The PDK used here is ASAP7 with modified .lib files: the timing, capacitance and power values were changed, while the .lef, .gds and wire RC files are unchanged. All results below are for the modified .lib, and differ from what the original PDK gives.

==> config.mk <==
export PLATFORM = asap7
export DESIGN_NAME = out_rr_scheduler_flat
export DESIGN_NICKNAME = d
export VERILOG_FILES = /design/src/rtl/out_rr_scheduler_if.sv /design/src/rtl/out_rr_scheduler.sv /design/src/flat_wrapper.sv
export SDC_FILE = /design/constraint.sdc
export NUM_CORES = 1
export LEC_CHECK = 0
export ABC_CLOCK_PERIOD_IN_PS = 640
export BUFFER_PORTS_ARGS = -buffer_cell BUFx2_ASAP7_75t_R
export CORE_ASPECT_RATIO = 0.6
export CORE_MARGIN = 1.2
export CORE_UTILIZATION = 38
export CORNER = TC
export DETAILED_ROUTE_END_ITERATION = 8
export GPL_TIMING_DRIVEN = 0
export MAX_ROUTING_LAYER = M5
export SLEW_MARGIN = 20
export SYNTH_ARGS = -nofsm -noshare
export SYNTH_HDL_FRONTEND = slang
export SYNTH_SLANG_ARGS = --single-unit
export TC_NLDM_LIB_FILES = /design/modified/asap7sc7p5t_AO_RVT_TT_nldm_211120.lib /design/modified/asap7sc7p5t_INVBUF_RVT_TT_nldm_220122.lib /design/modified/asap7sc7p5t_OA_RVT_TT_nldm_211120.lib /design/modified/asap7sc7p5t_SIMPLE_RVT_TT_nldm_211120.lib /design/modified/asap7sc7p5t_SEQ_RVT_TT_nldm_220123.lib
==> constraint.sdc <==
# times in ps, capacitances in fF
create_clock -name clk_in -period 640 [get_ports clk_in]
set_input_delay 0 -clock clk_in [delete_from_list [all_inputs] [get_ports clk_in]]
set_output_delay 0 -clock clk_in [all_outputs]
set_load 1 [all_outputs]
==> src/rtl/out_rr_scheduler_if.sv <==
// Merged output bus of out_rr_scheduler: one word plus source id, valid/ready handshake.
interface out_rr_scheduler_if #(
  parameter int unsigned DATA_W = 8
);
  logic [DATA_W-1:0] m_data;
  logic [1:0]        m_id;
  logic              m_valid;
  logic              m_ready;

  modport master (output m_data, output m_id, output m_valid, input m_ready);
  modport slave  (input m_data, input m_id, input m_valid, output m_ready);
endinterface

==> src/rtl/out_rr_scheduler.sv <==
// Four-channel round-robin merger: per-channel FIFOs, rotating-priority grant,
// registered output stage with valid/ready, sticky per-channel overflow flags.
module out_rr_scheduler #(
  parameter int unsigned DATA_W = 8,
  parameter int unsigned DEPTH  = 4
) (
  input  logic                 clk_in,
  input  logic                 reset_in,
  input  logic [DATA_W-1:0]    in_0,
  input  logic [DATA_W-1:0]    in_1,
  input  logic [DATA_W-1:0]    in_2,
  input  logic [DATA_W-1:0]    in_3,
  input  logic                 in_valid_0,
  input  logic                 in_valid_1,
  input  logic                 in_valid_2,
  input  logic                 in_valid_3,
  output logic [3:0]           overflow_out,
  out_rr_scheduler_if.master   m
);

  localparam int unsigned NCH   = 4;
  localparam int unsigned AW    = $clog2(DEPTH);
  localparam int unsigned PTR_W = AW + 1;

  typedef enum logic {IDLE, SEND} state_t;

  state_t              state;
  logic [DATA_W-1:0]   in_data [NCH];
  logic [NCH-1:0]      in_valid;
  logic [DATA_W-1:0]   mem [NCH][DEPTH];
  logic [PTR_W-1:0]    wr_ptr [NCH];
  logic [PTR_W-1:0]    rd_ptr [NCH];
  logic [NCH-1:0]      empty_c;
  logic [NCH-1:0]      full_c;
  logic [NCH-1:0]      pop_c;
  logic [NCH-1:0]      push_c;
  logic [1:0]          last_grant;
  logic [1:0]          gnt_idx_c;
  logic                gnt_c;
  logic                free_c;
  logic [DATA_W-1:0]   data_q;
  logic [1:0]          id_q;

  assign in_data[0] = in_0;
  assign in_data[1] = in_1;
  assign in_data[2] = in_2;
  assign in_data[3] = in_3;
  assign in_valid   = {in_valid_3, in_valid_2, in_valid_1, in_valid_0};

  // Wrap bit differs with equal index bits => full.
  always_comb begin
    empty_c = '0;
    full_c  = '0;
    for (int n = 0; n < NCH; n++) begin
      empty_c[n] = (wr_ptr[n] == rd_ptr[n]);
      full_c[n]  = (wr_ptr[n][AW] != rd_ptr[n][AW]) &&
                   (wr_ptr[n][AW-1:0] == rd_ptr[n][AW-1:0]);
    end
  end

  // Rotating-priority search starting one past the last granted channel.
  always_comb begin
    logic [1:0] cand;
    cand      = '0;
    gnt_c     = 1'b0;
    gnt_idx_c = last_grant;
    pop_c     = '0;
    free_c    = (state == IDLE) || m.m_ready;
    for (int k = 1; k <= NCH; k++) begin
      cand = last_grant + 2'(k);
      if (!gnt_c && !empty_c[cand]) begin
        gnt_c     = 1'b1;
        gnt_idx_c = cand;
      end
    end
    if (free_c && gnt_c) pop_c[gnt_idx_c] = 1'b1;
    push_c = in_valid & (~full_c | pop_c);
  end

  always_ff @(posedge clk_in or negedge reset_in) begin
    if (!reset_in) begin
      for (int n = 0; n < NCH; n++) begin
        wr_ptr[n] <= '0;
        rd_ptr[n] <= '0;
      end
    end else begin
      for (int n = 0; n < NCH; n++) begin
        if (push_c[n]) wr_ptr[n] <= wr_ptr[n] + PTR_W'(1);
        if (pop_c[n])  rd_ptr[n] <= rd_ptr[n] + PTR_W'(1);
      end
    end
  end

  // Storage needs no reset; pointers define what is valid.
  always_ff @(posedge clk_in) begin
    for (int n = 0; n < NCH; n++) begin
      if (push_c[n]) mem[n][wr_ptr[n][AW-1:0]] <= in_data[n];
    end
  end

  always_ff @(posedge clk_in or negedge reset_in) begin
    if (!reset_in) overflow_out <= '0;
    else           overflow_out <= overflow_out | (in_valid & ~push_c);
  end

  // Output stage FSM: IDLE = nothing presented, SEND = word presented.
  always_ff @(posedge clk_in or negedge reset_in) begin
    if (!reset_in) begin
      state      <= IDLE;
      last_grant <= 2'd3;
      data_q     <= '0;
      id_q       <= '0;
    end else begin
      if (free_c && gnt_c) begin
        data_q     <= mem[gnt_idx_c][rd_ptr[gnt_idx_c][AW-1:0]];
        id_q       <= gnt_idx_c;
        last_grant <= gnt_idx_c;
      end
      case (state)
        IDLE:    if (gnt_c) state <= SEND;
        SEND:    if (m.m_ready && !gnt_c) state <= IDLE;
        default: state <= IDLE;
      endcase
    end
  end

  assign m.m_data  = data_q;
  assign m.m_id    = id_q;
  assign m.m_valid = (state == SEND);

endmodule

==> src/flat_wrapper.sv <==
// flat-port wrapper written by rule: the top's interface ports become plain ports
module out_rr_scheduler_flat 
#(
  parameter int unsigned DATA_W = 8,
  parameter int unsigned DEPTH  = 4
)
  (clk_in, reset_in, in_0, in_1, in_2, in_3, in_valid_0, in_valid_1, in_valid_2, in_valid_3, overflow_out, m_m_data, m_m_id, m_m_valid, m_m_ready);
  out_rr_scheduler_if #(.DATA_W(DATA_W)) m_i ();
  input  logic clk_in;
  input  logic reset_in;
  input  logic [DATA_W-1:0] in_0;
  input  logic [DATA_W-1:0] in_1;
  input  logic [DATA_W-1:0] in_2;
  input  logic [DATA_W-1:0] in_3;
  input  logic in_valid_0;
  input  logic in_valid_1;
  input  logic in_valid_2;
  input  logic in_valid_3;
  output logic [3:0] overflow_out;
  output wire logic [$bits(m_i.m_data)-1:0] m_m_data;
  output wire logic [$bits(m_i.m_id)-1:0] m_m_id;
  output wire logic [$bits(m_i.m_valid)-1:0] m_m_valid;
  input wire logic [$bits(m_i.m_ready)-1:0] m_m_ready;
  assign m_m_data = m_i.m_data;
  assign m_m_id = m_i.m_id;
  assign m_m_valid = m_i.m_valid;
  assign m_i.m_ready = m_m_ready;
  out_rr_scheduler #(.DATA_W(DATA_W), .DEPTH(DEPTH)) u_core (.clk_in(clk_in), .reset_in(reset_in), .in_0(in_0), .in_1(in_1), .in_2(in_2), .in_3(in_3), .in_valid_0(in_valid_0), .in_valid_1(in_valid_1), .in_valid_2(in_valid_2), .in_valid_3(in_valid_3), .overflow_out(overflow_out), .m(m_i));
endmodule
==> asap7_excerpts/config.mk <==
# Some lines of asap7/config.mk
# The design's config.mk overrides what is set with ?=.
export DONT_USE_CELLS          = *x1p*_ASAP7* *xp*_ASAP7*
export DONT_USE_CELLS          += SDF* ICG*
export IO_PLACER_H             ?= M4
export IO_PLACER_V             ?= M5
export PLACE_DENSITY ?= 0.60
export MIN_ROUTING_LAYER       ?= M2
export MIN_CLK_ROUTING_LAYER   ?= M4
export MAX_ROUTING_LAYER       ?= M7
==> asap7_excerpts/tech.lef <==
# Some lines of asap7/lef/asap7_tech_1x_201209.lef
LAYER M2
  TYPE ROUTING ;
  DIRECTION HORIZONTAL ;
  WIDTH 0.018 ;
  PITCH 0.045 0.036 ;
END M2
LAYER M3
  TYPE ROUTING ;
  DIRECTION VERTICAL ;
  PITCH 0.036 ;
  WIDTH 0.018 ;
END M3
LAYER M4
  TYPE ROUTING ;
  DIRECTION HORIZONTAL ;
  PITCH 0.048 ;
  WIDTH 0.024 ;
END M4
LAYER M5
  TYPE ROUTING ;
  DIRECTION VERTICAL ;
  PITCH 0.048 ;
  WIDTH 0.024 ;
END M5
LAYER M6
  TYPE ROUTING ;
  DIRECTION HORIZONTAL ;
  PITCH 0.064 ;
  WIDTH 0.032 ;
END M6
LAYER M7
  TYPE ROUTING ;
  DIRECTION VERTICAL ;
  PITCH 0.064 ;
  WIDTH 0.032 ;
  TYPE ROUTING ;
  DIRECTION VERTICAL ;
END M7
# Some lines of asap7/lef/asap7sc7p5t_28_R_1x_220121a.lef
SITE asap7sc7p5t
  CLASS CORE ;
  SIZE 0.054 BY 0.270 ;
END asap7sc7p5t
==> asap7_excerpts/setRC.tcl <==
# Some lines of asap7/setRC.tcl
# kohm/um and fF/um, for estimates until the routed wires are extracted.
set_layer_rc -layer M2 -resistance 4.62311E-02 -capacitance 1.84542E-01
set_layer_rc -layer M3 -resistance 3.63251E-02 -capacitance 1.53955E-01
set_layer_rc -layer M4 -resistance 2.03083E-02 -capacitance 1.89434E-01
set_layer_rc -layer M5 -resistance 1.93005E-02 -capacitance 1.71593E-01
set_layer_rc -layer M6 -resistance 1.18619E-02 -capacitance 1.76146E-01
set_layer_rc -layer M7 -resistance 1.25311E-02 -capacitance 1.47030E-01
set_wire_rc -signal -resistance 3.23151E-02 -capacitance 1.73323E-01
set_wire_rc -clock -resistance 5.13971E-02 -capacitance 1.44549E-01
==> asap7_excerpts/modified/cells.lib <==
/* modified .lib (not the original values) */
/* An excerpt, not the whole library; the values are the modified ones that the flow read. Cells:
   for some kinds of gate, the type with the most total area after synthesis of run 1. Some cells of
   the worst setup path after layout of run 1 are included. Delay tables are given for some arcs of
   that path, cut to the rows and columns near its slews and loads. Where several tables fit an
   arc's edges, the slowest sets its delay; tables that set no delay on this path are left out.
   Further tables are examples, with their first few index points only. All files have the units and
   conditions of the first. Everything else is left out. */
/* /design/modified/asap7sc7p5t_AO_RVT_TT_nldm_211120.lib (modified) */
library (asap7sc7p5t_AO_RVT_TT_nldm_211120) {
  delay_model : table_lookup;
  capacitive_load_unit (1,ff);
  leakage_power_unit : "1pW";
  time_unit : "1ps";
  voltage_unit : "1V";
  nom_voltage : 0.7;
  lu_table_template (delay_template_7x7_x1) {
    variable_1 : input_net_transition;
    variable_2 : total_output_net_capacitance;
  }
  cell (AO21x1_ASAP7_75t_R) {
    area : 0.08748;
    leakage_power () {
      value : 94.6397;
    }
    pin (Y) {
      direction : output;
      function : "(A1 * A2) + (B)";
    }
    pin (A1) {
      direction : input;
      capacitance : 0.567145;
      rise_capacitance : 0.567145;
      fall_capacitance : 0.558429;
    }
    pin (A2) {
      direction : input;
      capacitance : 0.58142;
      rise_capacitance : 0.58142;
      fall_capacitance : 0.581002;
    }
    pin (B) {
      direction : input;
      capacitance : 0.582152;
      rise_capacitance : 0.5758;
      fall_capacitance : 0.582152;
    }
  }
  cell (AO32x1_ASAP7_75t_R) {
    area : 0.11664;
    pin (Y) {
      direction : output;
      function : "(A1 * A2 * A3) + (B1 * B2)";
      timing () {
        related_pin : "A2";
        timing_sense : positive_unate;
        timing_type : combinational;
        when : "(A1 * A3 * B1 * !B2)";
        cell_fall (delay_template_7x7_x1) {
          index_1 ("10, 20, 40");
          index_2 ("1.44, 2.88");
          values ( \
            "45.4149, 53.351", \
            "49.0231, 56.9437", \
            "56.0647, 64.0138" \
          );
        }
      }
    }
    pin (A1) {
      direction : input;
      capacitance : 0.512447;
      rise_capacitance : 0.508481;
      fall_capacitance : 0.512447;
    }
    pin (A2) {
      direction : input;
      capacitance : 0.425209;
      rise_capacitance : 0.425209;
      fall_capacitance : 0.421446;
    }
    pin (A3) {
      direction : input;
      capacitance : 0.474634;
      rise_capacitance : 0.474634;
      fall_capacitance : 0.470272;
    }
    pin (B1) {
      direction : input;
      capacitance : 0.451912;
      rise_capacitance : 0.451912;
      fall_capacitance : 0.451898;
    }
    pin (B2) {
      direction : input;
      capacitance : 0.409156;
      rise_capacitance : 0.409156;
      fall_capacitance : 0.403383;
    }
  }
}
/* /design/modified/asap7sc7p5t_INVBUF_RVT_TT_nldm_220122.lib (modified) */
library (asap7sc7p5t_INVBUF_RVT_TT_nldm_211120) {
  lu_table_template (delay_template_7x7_x1) {
    variable_1 : input_net_transition;
    variable_2 : total_output_net_capacitance;
  }
  power_lut_template (power_template_7x7_x1) {
    variable_1 : input_transition_time;
    variable_2 : total_output_net_capacitance;
  }
  cell (BUFx2_ASAP7_75t_R) {
    area : 0.0729;
    leakage_power () {
      value : 102.319;
    }
    pin (Y) {
      direction : output;
      function : "A";
      timing () {
        related_pin : "A";
        timing_sense : positive_unate;
        timing_type : combinational;
        cell_rise (delay_template_7x7_x1) {
          index_1 ("10, 20");
          index_2 ("1.44, 2.88, 5.76");
          values ( \
            "26.7029, 31.3349, 40.0171", \
            "31.3129, 35.9761, 44.4645" \
          );
        }
      }
      internal_power () {
        related_pin : "A";
        rise_power (power_template_7x7_x1) {
          index_1 ("5, 10, 20");
          index_2 ("1.44, 2.88, 5.76");
          values ( \
            "0.229407, 0.240377, 0.250284", \
            "0.224595, 0.234655, 0.245874", \
            "0.214581, 0.221002, 0.228206" \
          );
        }
      }
    }
    pin (A) {
      direction : input;
      capacitance : 0.582364;
      rise_capacitance : 0.582364;
      fall_capacitance : 0.582311;
    }
  }
  cell (INVx1_ASAP7_75t_R) {
    area : 0.04374;
    leakage_power () {
      value : 20.4635;
    }
    pin (Y) {
      direction : output;
      function : "!A";
      timing () {
        related_pin : "A";
        timing_sense : negative_unate;
        timing_type : combinational;
        cell_rise (delay_template_7x7_x1) {
          index_1 ("5, 10");
          index_2 ("0.72, 1.44");
          values ( \
            "11.1205, 15.8444", \
            "14.006, 18.7016" \
          );
        }
      }
    }
    pin (A) {
      direction : input;
      capacitance : 0.68812;
      rise_capacitance : 0.68812;
      fall_capacitance : 0.687808;
    }
  }
}
/* /design/modified/asap7sc7p5t_OA_RVT_TT_nldm_211120.lib (modified) */
library (asap7sc7p5t_OA_RVT_TT_nldm_211120) {
  lu_table_template (delay_template_7x7_x1) {
    variable_1 : input_net_transition;
    variable_2 : total_output_net_capacitance;
  }
  power_lut_template (power_template_7x7_x1) {
    variable_1 : input_transition_time;
    variable_2 : total_output_net_capacitance;
  }
  cell (OA21x2_ASAP7_75t_R) {
    area : 0.10206;
    leakage_power () {
      value : 88.911;
    }
    pin (Y) {
      direction : output;
      function : "(A1 * B) + (A2 * B)";
      internal_power () {
        related_pin : "B";
        when : "(!A1 * A2)";
        rise_power (power_template_7x7_x1) {
          index_1 ("5, 10");
          index_2 ("1.44, 2.88, 5.76");
          values ( \
            "0.187079, 0.196119, 0.205292", \
            "0.183091, 0.191859, 0.201265" \
          );
        }
      }
    }
    pin (A1) {
      direction : input;
      capacitance : 0.42156;
      rise_capacitance : 0.41583;
      fall_capacitance : 0.42156;
    }
    pin (A2) {
      direction : input;
      capacitance : 0.444517;
      rise_capacitance : 0.443782;
      fall_capacitance : 0.444517;
    }
    pin (B) {
      direction : input;
      capacitance : 0.435217;
      rise_capacitance : 0.435217;
      fall_capacitance : 0.429484;
    }
  }
  cell (OA31x2_ASAP7_75t_R) {
    area : 0.2187;
    pin (Y) {
      direction : output;
      function : "(A1 * B1) + (A2 * B1) + (A3 * B1)";
      timing () {
        related_pin : "A1";
        timing_sense : positive_unate;
        timing_type : combinational;
        cell_fall (delay_template_7x7_x1) {
          index_1 ("10, 20, 40, 80");
          index_2 ("2.88, 5.76, 11.52");
          values ( \
            "34.6123, 41.5314, 53.6251", \
            "37.0166, 43.9407, 56.0189", \
            "41.191, 48.1989, 60.3593", \
            "47.0325, 54.268, 66.6126" \
          );
        }
      }
    }
    pin (A1) {
      direction : input;
      capacitance : 0.670135;
      rise_capacitance : 0.657828;
      fall_capacitance : 0.670135;
    }
    pin (A2) {
      direction : input;
      capacitance : 0.673601;
      rise_capacitance : 0.662527;
      fall_capacitance : 0.673601;
    }
    pin (A3) {
      direction : input;
      capacitance : 0.808366;
      rise_capacitance : 0.808366;
      fall_capacitance : 0.807249;
    }
    pin (B1) {
      direction : input;
      capacitance : 0.381368;
      rise_capacitance : 0.381368;
      fall_capacitance : 0.375477;
    }
  }
}
/* /design/modified/asap7sc7p5t_SIMPLE_RVT_TT_nldm_211120.lib (modified) */
library (asap7sc7p5t_SIMPLE_RVT_TT_nldm_211120) {
  lu_table_template (delay_template_7x7_x1) {
    variable_1 : input_net_transition;
    variable_2 : total_output_net_capacitance;
  }
  cell (AND2x2_ASAP7_75t_R) {
    area : 0.08748;
    leakage_power () {
      value : 130.314;
    }
    pin (Y) {
      direction : output;
      function : "(A * B)";
      timing () {
        related_pin : "A";
        timing_sense : positive_unate;
        timing_type : combinational;
        cell_rise (delay_template_7x7_x1) {
          index_1 ("5, 10");
          index_2 ("1.44, 2.88, 5.76");
          values ( \
            "17.0708, 20.2186, 25.6877", \
            "18.1349, 21.2732, 26.7634" \
          );
        }
      }
    }
    pin (A) {
      direction : input;
      capacitance : 0.391494;
      rise_capacitance : 0.391494;
      fall_capacitance : 0.380783;
    }
    pin (B) {
      direction : input;
      capacitance : 0.426321;
      rise_capacitance : 0.42608;
      fall_capacitance : 0.426321;
    }
  }
  cell (NAND2x1_ASAP7_75t_R) {
    area : 0.08748;
    leakage_power () {
      value : 58.3907;
    }
    pin (Y) {
      direction : output;
      function : "(!A) + (!B)";
      timing () {
        related_pin : "B";
        timing_sense : negative_unate;
        timing_type : combinational;
        cell_rise (delay_template_7x7_x1) {
          index_1 ("10, 20");
          index_2 ("0.72, 1.44, 2.88");
          values ( \
            "10.5685, 13.6953, 19.804", \
            "13.8407, 17.4511, 23.5576" \
          );
        }
      }
    }
    pin (A) {
      direction : input;
      capacitance : 0.851557;
      rise_capacitance : 0.851557;
      fall_capacitance : 0.820415;
    }
    pin (B) {
      direction : input;
      capacitance : 0.851685;
      rise_capacitance : 0.850405;
      fall_capacitance : 0.851685;
    }
  }
  cell (NOR2x1_ASAP7_75t_R) {
    area : 0.08748;
    leakage_power () {
      value : 32.8251;
    }
    pin (Y) {
      direction : output;
      function : "(!A * !B)";
      timing () {
        related_pin : "A";
        timing_sense : negative_unate;
        timing_type : combinational;
        cell_rise (delay_template_7x7_x1) {
          index_1 ("5, 10, 20");
          index_2 ("0.72, 1.44");
          values ( \
            "14.8139, 19.2921", \
            "17.2138, 21.7274", \
            "21.0243, 26.0467" \
          );
        }
      }
    }
    pin (A) {
      direction : input;
      capacitance : 1.09148;
      rise_capacitance : 1.05048;
      fall_capacitance : 1.09148;
    }
    pin (B) {
      direction : input;
      capacitance : 1.10873;
      rise_capacitance : 1.10873;
      fall_capacitance : 1.10603;
    }
  }
  cell (OR3x1_ASAP7_75t_R) {
    area : 0.08748;
    pin (Y) {
      direction : output;
      function : "(A) + (B) + (C)";
      timing () {
        related_pin : "C";
        timing_sense : positive_unate;
        timing_type : combinational;
        cell_fall (delay_template_7x7_x1) {
          index_1 ("20, 40");
          index_2 ("0.72, 1.44, 2.88");
          values ( \
            "44.2507, 49.3511, 57.7655", \
            "49.4876, 54.6382, 63.1108" \
          );
        }
      }
    }
    pin (A) {
      direction : input;
      capacitance : 0.597424;
      rise_capacitance : 0.597424;
      fall_capacitance : 0.595306;
    }
    pin (B) {
      direction : input;
      capacitance : 0.558593;
      rise_capacitance : 0.54716;
      fall_capacitance : 0.558593;
    }
    pin (C) {
      direction : input;
      capacitance : 0.558881;
      rise_capacitance : 0.546383;
      fall_capacitance : 0.558881;
    }
  }
  cell (OR4x1_ASAP7_75t_R) {
    area : 0.10206;
    leakage_power () {
      value : 43.5252;
    }
    pin (Y) {
      direction : output;
      function : "(A) + (B) + (C) + (D)";
    }
    pin (A) {
      direction : input;
      capacitance : 0.602137;
      rise_capacitance : 0.602137;
      fall_capacitance : 0.598423;
    }
    pin (B) {
      direction : input;
      capacitance : 0.557374;
      rise_capacitance : 0.546485;
      fall_capacitance : 0.557374;
    }
    pin (C) {
      direction : input;
      capacitance : 0.553255;
      rise_capacitance : 0.542399;
      fall_capacitance : 0.553255;
    }
    pin (D) {
      direction : input;
      capacitance : 0.572904;
      rise_capacitance : 0.56034;
      fall_capacitance : 0.572904;
    }
  }
  cell (TIEHIx1_ASAP7_75t_R) {
    area : 0.04374;
    leakage_power () {
      value : 0.701466;
    }
    pin (H) {
      direction : output;
      function : "1";
    }
  }
  cell (XOR2x2_ASAP7_75t_R) {
    area : 0.16038;
    leakage_power () {
      value : 167.506;
    }
    pin (Y) {
      direction : output;
      function : "(A * !B) + (!A * B)";
      timing () {
        related_pin : "A";
        timing_sense : positive_unate;
        timing_type : combinational;
        when : "!B";
        cell_fall (delay_template_7x7_x1) {
          index_1 ("10, 20, 40, 80");
          index_2 ("2.88, 5.76");
          values ( \
            "44.2865, 52.6789", \
            "48.8134, 57.2075", \
            "58.0837, 66.4997", \
            "72.5292, 81.2028" \
          );
        }
      }
    }
    pin (A) {
      direction : input;
      capacitance : 0.727461;
      rise_capacitance : 0.662926;
      fall_capacitance : 0.727461;
    }
    pin (B) {
      direction : input;
      capacitance : 0.767904;
      rise_capacitance : 0.767904;
      fall_capacitance : 0.761826;
    }
  }
}
/* /design/modified/asap7sc7p5t_SEQ_RVT_TT_nldm_220123.lib (modified) */
library (asap7sc7p5t_SEQ_RVT_TT_nldm_220123) {
  lu_table_template (delay_template_7x7) {
    variable_1 : input_net_transition;
    variable_2 : total_output_net_capacitance;
  }
  power_lut_template (passive_power_template_7x1) {
    variable_1 : input_transition_time;
  }
  cell (DFFASRHQNx1_ASAP7_75t_R) {
    area : 0.37908;
    pin (QN) {
      direction : output;
      function : "IQN";
      timing () {
        related_pin : "CLK";
        timing_sense : non_unate;
        timing_type : rising_edge;
        cell_fall (delay_template_7x7) {
          index_1 ("10, 20");
          index_2 ("2.88, 5.76");
          values ( \
            "64.1192, 76.6083", \
            "67.2448, 79.7361" \
          );
        }
      }
    }
    pin (CLK) {
      direction : input;
      capacitance : 0.342545;
      rise_capacitance : 0.342545;
      fall_capacitance : 0.341211;
    }
    pin (D) {
      direction : input;
      capacitance : 0.415642;
      rise_capacitance : 0.415642;
      fall_capacitance : 0.413479;
    }
    pin (RESETN) {
      direction : input;
      capacitance : 0.547445;
      rise_capacitance : 0.547445;
      fall_capacitance : 0.54562;
    }
    pin (SETN) {
      direction : input;
      capacitance : 0.798793;
      rise_capacitance : 0.797158;
      fall_capacitance : 0.798793;
    }
    ff (IQN,IQNN) {
      clear : "!SETN";
      clocked_on : "CLK";
      next_state : "!D";
      preset : "!RESETN";
    }
  }
  cell (DFFHQNx1_ASAP7_75t_R) {
    area : 0.2916;
    leakage_power () {
      value : 135.545;
    }
    pin (QN) {
      direction : output;
      function : "IQN";
    }
    pin (CLK) {
      direction : input;
      capacitance : 0.351305;
      rise_capacitance : 0.351106;
      fall_capacitance : 0.351305;
      internal_power () {
        when : "(!D * !QN)";
        fall_power (passive_power_template_7x1) {
          index_1 ("5, 10");
          values ( \
            "0.946831, 0.941168" \
          );
        }
      }
    }
    pin (D) {
      direction : input;
      capacitance : 0.413528;
      rise_capacitance : 0.413528;
      fall_capacitance : 0.411222;
    }
    ff (IQN,IQNN) {
      clocked_on : "CLK";
      next_state : "!D";
    }
  }
}
(results with the modified .lib)
== The excerpt's cells in the synthesized netlist of run 1 ==
{| class="wikitable"
|+ Cells by type
! cell !! number !! total area (µm²)
|-
| DFFHQNx1 || 128 || 37.325
|-
| DFFASRHQNx1 || 41 || 15.542
|-
| BUFx2 || 191 || 13.924
|-
| OA21x2 || 131 || 13.370
|-
| NAND2x1 || 131 || 11.460
|-
| AO21x1 || 71 || 6.211
|-
| NOR2x1 || 39 || 3.412
|-
| INVx1 || 65 || 2.843
|-
| XOR2x2 || 16 || 2.566
|-
| OR4x1 || 17 || 1.735
|-
| AND2x2 || 17 || 1.487
|-
| OR3x1 || 13 || 1.137
|-
| OA31x2 || 4 || 0.875
|-
| AO32x1 || 2 || 0.233
|-
| TIEHIx1 || 1 || 0.044
|-
| other types (17) || 123 || 18.969
|-
| all cells || 990 || 131.133
|}

== Cell delays on the worst setup path of the routed design of run 1 ==
Extracted parasitics: loads include the wires, and delays are computed at the effective capacitance, not at the whole load.

* Path type: register to register
* Launch clock arrival: 120.2 ps

{| class="wikitable"
|+ Arcs
! cell !! pins !! edges !! input wire delay (ps) !! slew at the input (ps) !! fanout !! load capacitance (fF) !! arc delay (ps) !! arrival at the output (ps)
|-
| DFFASRHQNx1 || CLK to QN || rise to fall || 0.0 || 18.6 || 4 || 3.15 || 67.9 || 188.1
|-
| XOR2x2 || A to Y || fall to fall || 0.2 || 37.6 || 3 || 2.94 || 57.0 || 245.3
|-
| OR3x1 || C to Y || fall to fall || 0.3 || 24.7 || 3 || 1.89 || 53.1 || 298.8
|-
| AO32x1 || A2 to Y || fall to fall || 0.3 || 29.0 || 1 || 1.45 || 52.2 || 351.2
|-
| BUFx6f || A to Y || fall to fall || 0.1 || 23.7 || 9 || 12.92 || 39.7 || 391.1
|-
| OR3x1 || A to Y || fall to fall || 2.7 || 30.9 || 2 || 2.14 || 55.5 || 449.3
|-
| BUFx6f || A to Y || fall to fall || 0.2 || 31.6 || 10 || 10.66 || 40.9 || 490.3
|-
| OA31x2 || A1 to Y || fall to fall || 2.3 || 28.4 || 7 || 5.14 || 43.6 || 536.2
|-
| OR4x2 || A to Y || fall to fall || 1.0 || 32.6 || 3 || 5.95 || 83.4 || 620.7
|-
| BUFx6f || A to Y || fall to fall || 2.7 || 50.6 || 6 || 6.03 || 44.7 || 668.1
|-
| NAND2x1 || B to Y || fall to rise || 1.4 || 19.4 || 1 || 0.54 || 12.7 || 682.3
|-
| OA21x2 || B to Y || rise to rise || 0.0 || 16.4 || 1 || 0.67 || 26.7 || 709.0
|-
| BUFx2 || A to Y || rise to rise || 0.0 || 10.8 || 1 || 0.57 || 24.3 || 733.3
|}

* Arrival time: 733.4 ps
* Data required time: 746.2 ps
* Slack: 12.8 ps

(results with the modified .lib)
==> results.md, run 1 <==
* Status: finished, final reports clean
* Row count at 52
* Slew Limit Fails at 0
* Area of the die at 443 µm²
* Seq/Total Area, Yosys at 0.403
* Buf/Inv on CP at 4
* R2R Path Start: u_core.rd_ptr[6]
* Cells along the critical path: XOR2x2, OR3x1, AO32x1, BUFx6f, OR3x1, BUFx6f, OA31x2, OR4x2, BUFx6f, NAND2x1, OA21x2, BUFx2
* Delay of the slowest critical-path stage at 83 ps
* CP Max Fanout at 10
* Gpl congestion at 0.630
* Crit-path most repeated cell: BUFx6f
* Commonest cells post-synth: 191 x BUFx2, 131 x NAND2x1, 131 x OA21x2, 128 x DFFHQNx1, 71 x AO21x1
* Final Util at 0.468
* Die height at approximately 17 µm
* Critical Path Stages at 12
* Slew @ Worst Pin at 211 ps
* Top post-synthesis cells by area: DFFHQNx1 28%, DFFASRHQNx1 12%, BUFx2 11%, OA21x2 10%, NAND2x1 8.7%
* H-tree Lvls at 4
* Slew margin rel. at 0.341
* Length in cells of the worst reg-to-reg path at 12
* GRT Total Usage at 0.111
* Arrival time of the worst setup path at between 700 and 800 ps
* Dpl hpwl at 2.39 mm
* YS warnings at 1
* Area of the mapped netlist at approximately 130 µm²
* CP startpoint kind: flop
* Post-synthesis cell type count at 32
* Post-route ant nets at 0
* Worst reg-to-reg setup slack at 13 ps
* Root buf cell: BUFx8
* Worst path slowest cell: OR4x2
* FF-to-FF End: u_core.mem[2][20]
* Share of layout cells above drive strength 1 at 0.511
* Fill count at ~1,800
* Routed via count at 9,439
* Clk sinks at 169
* Post-Syn Area per Cell at 0.132 µm²
* Grt ovf at 0
* Largest area contributor in the netlist: DFFHQNx1
* Routed WL at between 3 and 4 mm
* Yosys reg bits at 169
* Final min period at around 630 ps
* Top cell type's share of synthesized area at 0.285
* Initial Utilization at 0.390
* Io pins at 54
* WS Path Type: reg2reg
* CTS tree: built
* Die W at 26.4 µm
* Pre-Repair DR Iteration Count at 4
* Cells after Synth at 990
* Worst-case clock buffer depth at 2
* Tcrit/Tclk final at 0.980
* First-pass GRT wire length at 4.63 mm
* Wl on M2 at 1.51 mm
* Ant diodes at 0
* Hold violation count in the final report at 0
* FMAX at about 1.6 GHz
* M3 wire length at 1.25 mm
* Num CTS Buffers at 17
* Port bufs at 53
* M4 Routed Length at 251 µm
* Hold crit path type: in2reg
* Unrepaired setup endpoints after global routing: no
* Number of global-route vias before repair at approximately 8,500
* Maxcap violations at 0
* Residual DRC at 0
* Clock transition at path regs at 19 ps
* Required time of the critical path at 746 ps
* Setup crit end: u_core.mem[2][20]
* Drt wl/cell at between 2 and 2.5 µm
* Drt via density at 6.98
* # setup viols final at 0
* Top cell family by delay on the critical path: simple AND/OR/NAND/NOR gates
* Ys async rst share at 0.243
* Count leader, synth: BUFx2
* Clock Skew at ~11 ps
* Area of the core at between 300 and 400 µm²
* Ys flop type: DFFHQNx1
* Initial drt markers at 242
* Nets at 1,276
* Worst skew pair latency at 122 ps
* Largest net degree at the start of global routing at 42
* Area growth syn-to-layout at 19.8%
* CP Capture Type: flop
* Crit. Startpoint: u_core.rd_ptr[6]
-- worst min-delay path by stage --
stage	from	endpoint	slack, ps	depth (start not counted)
after floorplan	reset_in	u_core.last_grant[0]	-25	0
after global placement	in_valid_0	u_core.overflow_out[0]	42	2
after detailed placement	in_valid_0	u_core.overflow_out[0]	42	2
after CTS	in_0[5]	u_core.mem[0][21]	0.6	5
after global routing	in_3[6]	u_core.mem[3][22]	3	5
final	in_3[6]	u_core.mem[3][22]	1	5
-- logic make-up after synthesis --
group / count (synthesis) / synth area share
xor+xnor: 31 / 0.0379
simple gates: 233 / 0.161
flops: 169 / 0.403
other cells: 1 / 0.000334
buf+inv: 260 / 0.132
compound gates: 296 / 0.265
-- cells in the final DEF, fill, tap and decap left out, types with 4 or more instances in the layout --
cell,instances
AND2x2,17
AO21x1,71
AO221x1,32
AO31x2,16
AOI221x1,11
BUFx16f,17
BUFx2,356
BUFx3,18
BUFx4f,5
BUFx6f,8
DFFASRHQNx1,41
DFFHQNx1,128
INVx1,65
INVx3,5
NAND2x1,131
NOR2x1,39
OA211x2,17
OA21x2,131
OA31x2,4
OAI21x1,7
OR2x2,5
OR3x1,13
OR4x1,15
TIEHIx1,41
XNOR2x2,15
XOR2x2,16
-- final cells by class --
type	count	area [µm²]	area share
Sequential cell	169	52.9	0.337
Timing Repair Buffer	199	14.9	0.0949
Inverter	65	2.84	0.0181
Clock inverter	9	0.656	0.00418
Tap cell	104	3.03	0.0193
Clock buffer	22	6.09	0.0388
Buffer	184	13.9	0.0886
Tie cell	41	1.79	0.0114
Multi-Input combinational cell	560	61.0	0.388
-- sequential cells by signal (all words and copies together) (netlist names) --
signal,count
u_core.mem,128
u_core.rd_ptr,12
u_core.wr_ptr,12
u_core.m.m_data,8
u_core.overflow_out,4
u_core.last_grant,2
u_core.m.m_id,2
u_core.m.m_valid,1
-- through the flow --
stage	hold WS, ps	instances	instance area, µm²	TNS, ps	setup WS (ps)
2_1_floorplan	-24.8	1030	133	0	15.9
3_3_place_gp	42.3	1187	140	-1466	-69.9
3_5_place_dp	42.5	1187	140	-1432	-64.4
4_1_cts	0.585	1351	157	0	3.36
5_1_grt	2.92	1353	157	0	1.91
6_report	1.22	1353	157	0	12.8
-- repair_timing --
action | in CTS | in global routing
resized for setup | 6 | 12
pin swaps | 2 | 4
gates cloned | 0 | 1
endpoints found under the hold margin | 181 | 0
endpoints found under the setup margin | 58 | 66
setup buffers | 10 | 5
hold buffers | 130 | 0
-- worst reg2reg max path, delay by kind of cell (launching register included) --
| family | cells | stage delay, ps |
|---|---|---|
| xor gates and xnor gates | 1 | 57 |
| DFF | 1 | 68 |
| buffers and inverters | 4 | 153 |
| and+or+nand+nor | 4 | 210 |
| AOI/OAI and AO/OA | 3 | 125 |
-- layer usage --
metal,part of all wire,GRT usage
M4,0.082,0.0246
M2,0.49,0.237
M6,0,-
M5,0.021,0.0192
M3,0.41,0.140
M7,0,-
Power of run 1 is left out: the tool's default activity adds up to more than one toggle a clock period on the data nets, which glitch-free logic cannot reach.
==> run 2: changes to the inputs <==
CORE_MARGIN = 1   (was 1.2)
(results with the modified .lib)
==> run 2 against run 1 <==
Cell area is essentially flat. Wire length is 0.75% higher. Cell count is 0.52% lower. Core utilization about the same. Via count decreased by 0.70%. Global-route usage up 0.71 points. Clock skew fell by 0.56 ps. Critical path depth unchanged. Largest cell class unchanged.
==> results.md, run 2 (synthesis results as in run 1) <==
* Status: finished, final reports clean
* Die height at 16.4 µm
* Largest net degree at the start of global routing at 42
* Worst skew pair latency at 122 ps
* Io pins at 54
* Maxcap violations at 0
* Die W at 26.0 µm
* Slew @ Worst Pin at 208 ps
* Area of the die at 426 µm²
* M3 wire length at between 1 and 1.5 mm
* Row count at 52
* Routed via count at 9,373
* Multi-input logic area at 61.0 µm²
* Hold violation count in the final report at 0
* Initial drt markers at 262
* Area growth syn-to-layout at 19.9%
* Length in cells of the worst reg-to-reg path at 12
* Inst Count DP at 1,187
* Hold Startpoint: in_0[0]
* Area of the core at approximately 340 µm²
* Tcrit/Tclk final at 0.975
* H-tree Lvls at 4
* Grt ovf at 0
* FF+latch area at 52.9 µm²
* Drt via density at 6.96
* Crit-path most repeated cell: BUFx6f
* Buf/Inv on CP at 4
* CTS tree: built
* Clock transition at path regs at 20 ps
* Nets at 1,269
* Root buf cell: BUFx8
* R2R Path Start: u_core.wr_ptr[8]
* CP Capture Type: flop
* Drt wl/cell at 2.30 µm
* Initial Utilization at 0.390
* # setup viols final at 0
* Worst Hold End: u_core.mem[0][16]
* Worst path slowest cell: DFFASRHQNx1
* Clk sinks at 169
* Ant diodes at 0
* Post-route ant nets at 0
* GRT Total Usage at 0.119
* Num CTS Buffers at 17
* Wl on M2 at around 1.5 mm
* WS Path Type: reg2reg
* Top cell family by delay on the critical path: compound AO/OA/AOI/OAI gates
* Worst-case clock buffer depth at 2
* Dpl hpwl at 2.32 mm
* Non-filler instance count after layout at 1,346
* Commonest non-fill, non-tap cell in the layout: BUFx2
* CP Max Fanout at 10
* Arrival time of the worst setup path at between 700 and 800 ps
* Max reg flops at 128
* M4 Routed Length at about 370 µm
* Fill count at 1,711
* Hold crit path type: in2reg
* Clock Skew at 10.1 ps
* FMAX at 1.60 GHz
* Final min period at 624 ps
* First-pass GRT wire length at 4.67 mm
* Slew margin rel. at 0.350
* FF-to-FF End: u_core.m.m_data[5]
* Slew Limit Fails at 0
* Share of layout cells above drive strength 1 at 0.506
* Cells along the critical path: XOR2x2, OR3x1, AO32x1, BUFx6f, OR3x1, BUFx6f, BUFx6f, BUFx2, AO221x1, OA211x2, AO31x2, AOI221x1
* Worst hold margin at 2.70 ps
* Gpl congestion at approximately 0.66
* CP startpoint kind: flop
* Number of global-route vias before repair at ~8,500
* Residual DRC at 0
* Hold depth at 5
* Routed WL at 3.09 mm
* Delay of the slowest critical-path stage at ~64 ps
* Most frequent cells in the layout: 351 x BUFx2, 131 x NAND2x1, 131 x OA21x2, 128 x DFFHQNx1, 71 x AO21x1
* Worst reg-to-reg setup slack at 16 ps
* Pre-Repair DR Iteration Count at 4
* Unrepaired setup endpoints after global routing: no
* Port bufs at 53
* Required time of the critical path at 731 ps
## run 2: cell count changes in the layout (fill, tap and decap cells not counted)
cell / delta
BUFx4f: -2
BUFx12f: +1
INVx2: +1
BUFx16f: +3
INVx3: -2
BUFx6f: -1
BUFx3: -3
INVx1: +2
BUFx2: -5
INVx4: -1
## run 2: repair_timing
action | in CTS | in global routing
resized for setup | 15 | 2
hold buffers | 118 | 0
setup buffers | 10 | 5
pin swaps | 3 | 2
endpoints found under the setup margin | 54 | 56
gates cloned | 1 | 0
endpoints found under the hold margin | 182 | 0
## run 2: layout make-up
type,instances,area share
Tap cell,104,0.0193
Tie cell,41,0.0114
Inverter,65,0.0181
Multi-Input combinational cell,560,0.388
Sequential cell,169,0.336
Clock buffer,22,0.0427
Timing Repair Buffer,187,0.0889
Clock inverter,9,0.00362
Buffer,189,0.0919
## run 2: through the flow
stage / setup slack, ps / setup TNS [ps] / cell area [µm²] / utilization
floorplan: 15.9 / 0 / 133 / -
global placement: -62.7 / -1502 / 140 / 0.416
detailed placement: -61.4 / -1440 / 140 / 0.416
CTS: 1.30 / 0 / 157 / 0.467
global route: 0.485 / 0 / 157 / 0.468
finish: 15.8 / 0 / 157 / 0.468
## run 2: worst max-delay path by stage
stage | startpoint | to | depth (start not counted)
after floorplan | u_core.wr_ptr[6] | u_core.mem[2][21] | 13
after global placement | u_core.wr_ptr[6] | u_core.m.m_data[4] | 11
after detailed placement | u_core.wr_ptr[6] | u_core.m.m_data[4] | 11
after CTS | u_core.rd_ptr[8] | u_core.mem[2][6] | 13
after global routing | u_core.wr_ptr[0] | u_core.mem[1][7] | 12
final | u_core.wr_ptr[8] | u_core.m.m_data[5] | 12
## run 2: metal layers
metal  global-route usage  share of wire  vias up
M6                      -              0        0
M1                      -              -     3642
M2                  0.252           0.47     5186
M4                 0.0328           0.12       55
M3                  0.145           0.39      490
M5                 0.0191          0.018        0
M7                      -              0        -
## run 2: worst reg2reg max path: stages (launching register included)
cell         delay [ps]
DFFASRHQNx1          64
XOR2x2               54
OR3x1                51
AO32x1               56
BUFx6f               32
OR3x1                51
BUFx6f               38
BUFx6f               33
BUFx2                50
AO221x1              54
OA211x2              56
AO31x2               36
AOI221x1             19
Power of run 2 is left out for the same reason.
==> run 3: changes to the inputs <==
CTS_BUF_LIST = BUFx2_ASAP7_75t_R   (was not set)
REMOVE_ABC_BUFFERS = 1   (was not set)
(results with the modified .lib)
==> run 3 against run 2 <==
Flip-flop and latch count stayed put. Via count is 6.4% lower. Non-clock buffer count is 77 lower. Cell count is 5.7% lower. Core utilization is 2.9 points lower. Clock skew is 0.12 ps lower. Cell area is 6.1% lower. Setup slack worse by 13 ps. Wire length is 19% lower. Sequential share of layout area is 2.2 points higher. Clock-buffer cell count is 1 lower. Critical path depth is 2 lower.
==> results.md, run 3 (synthesis results as in run 1) <==
* Status: finished, final reports clean
* # setup viols final at 0
* Slew Limit Fails at 0
* GRT Total Usage at 0.0948
* Fill count at about 1,700
* R2R Path Start: u_core.wr_ptr[0]
* M3 wire length at 1.12 mm
* Delay of the slowest critical-path stage at roughly 110 ps
* Port bufs at 53
* Row count at 52
* Most frequent cells in the layout: 278 x BUFx2, 131 x NAND2x1, 131 x OA21x2, 128 x DFFHQNx1, 70 x AO21x1
* Max reg flops at between 100 and 150
* Wl on M2 at between 1 and 1.5 mm
* Worst skew pair latency at 128 ps
* Residual DRC at 0
* Area of the core at 336 µm²
* Num CTS Buffers at 17
* Final min period at 637 ps
* Sum Neg Setup Slack at 0 ps
* Pre-Repair DR Iteration Count at 6
* CP startpoint kind: flop
* Buf/Inv on CP at 2
* Slew margin rel. at 0.283
* Root buf cell: BUFx2
* Initial drt markers at 162
* CTS tree: built
* Top cell family by delay on the critical path: simple AND/OR/NAND/NOR gates
* Share of layout cells above drive strength 1 at 0.482
* Nets at between 1,000 and 1,500
* Post-route ant nets at 0
* M4 usage at 0.0190
* Clock transition at path regs at 52 ps
* Unrepaired setup endpoints after global routing: yes
* Routed WL at about 2.5 mm
* First-pass GRT wire length at 3.95 mm
* Top Usage Layer GRT: M2
* GR Util M2 at 0.187
* Gpl congestion at 0.583
* Hold crit path type: in2reg
* Worst-case clock buffer depth at 2
* WS Path Type: reg2reg
* Dpl hpwl at ~1.8 mm
* FMAX at 1.57 GHz
* Crit. Startpoint: u_core.wr_ptr[0]
* Hold violation count in the final report at 0
* Die W at roughly 26 µm
* Largest net degree at the start of global routing at 42
* CP Max Fanout at 17
* Maxcap violations at 0
* Io pins at 54
* Area of the die at 426 µm²
* Tcrit/Tclk final at 0.995
* M3 global-route usage at 0.134
* Die height at 16.4 µm
* Multi-input logic area at 61.1 µm²
* Slew @ Worst Pin at 229 ps
* Clk sinks at 169
* Number of global-route vias before repair at 8,257
* Drt via density at 6.91
* Grt ovf at 0
* Initial Utilization at 0.390
* Clock Skew at 10.0 ps
* FF+latch area at 52.9 µm²
* Area growth syn-to-layout at 12.5%
* Arrival time of the worst setup path at 754 ps
* M4 Routed Length at roughly 150 µm
* Routed via count at ~8,800
* Final Util at 0.439
* CP Capture Type: flop
* Cells along the critical path: XNOR2x2, NAND3x1, AO32x1, NOR3x1, BUFx4f, OA31x2, OR4x2, NAND2x1, OA21x2, BUFx2
* Hold Startpoint: in_0[7]
* Commonest non-fill, non-tap cell in the layout: BUFx2
* Drt wl/cell at 1.96 µm
* Worst hold margin at 29.2 ps
* Required time of the critical path at 757 ps
* H-tree Lvls at 4
* Worst path slowest cell: OR4x2
* Ant diodes at 0
run 3: layer usage:
layer	up-vias	part of all wire
M7	-	0
M6	0	0
M5	0	0.019
M4	48	0.059
M3	317	0.45
M2	4917	0.47
M1	3488	-
run 3: area by class of cell:
cell class	instances	area share
Timing Repair Buffer	299	0.161
Sequential cell	169	0.358
Tie cell	41	0.0122
Clock inverter	10	0.00385
Multi-Input combinational cell	560	0.414
Clock buffer	21	0.0104
Inverter	65	0.0193
Tap cell	104	0.0206
run 3: worst register-to-register path, stage delays in order (launching register included):
cell and delay (ps):
DFFASRHQNx1 81, XNOR2x2 67, NAND3x1 34, AO32x1 59, NOR3x1 75, BUFx4f 64
OA31x2 45, OR4x2 114, NAND2x1 34, OA21x2 30, BUFx2 26
run 3: stage by stage:
step | setup WS (ps) | area, µm² | cells
4_1_cts | 0.443 | 146 | 1255
5_1_grt | -14.7 | 148 | 1269
2_1_floorplan | -558 | 118 | 835
3_5_place_dp | -75.4 | 129 | 1019
3_3_place_gp | -877 | 125 | 992
6_report | 2.88 | 148 | 1269
run 3: timing repair:
item	in CTS	in global routing
endpoints found under the hold margin	192	23
pin swaps	2	9
cloned	0	1
resized for setup	7	14
hold buffers	197	7
setup buffers	8	7
endpoints found under the setup margin	83	49
run 3: worst paths after layout:
| check | endpoint | slack, ps | depth (start not counted) |
|---|---|---|---|
| worst min-delay path | u_core.mem[0][15] | 29 | 7 |
| worst min register to register | u_core.m.m_id[0] | 59 | 1 |
| worst max-delay path | u_core.mem[3][4] | 3 | 10 |
| worst max register to register | u_core.mem[3][4] | 3 | 10 |
| max in group asynchronous | u_core.last_grant[1] | 519 | 6 |
| min in group asynchronous | u_core.rd_ptr[4] | 31 | 6 |
Power of run 3 is left out for the same reason.
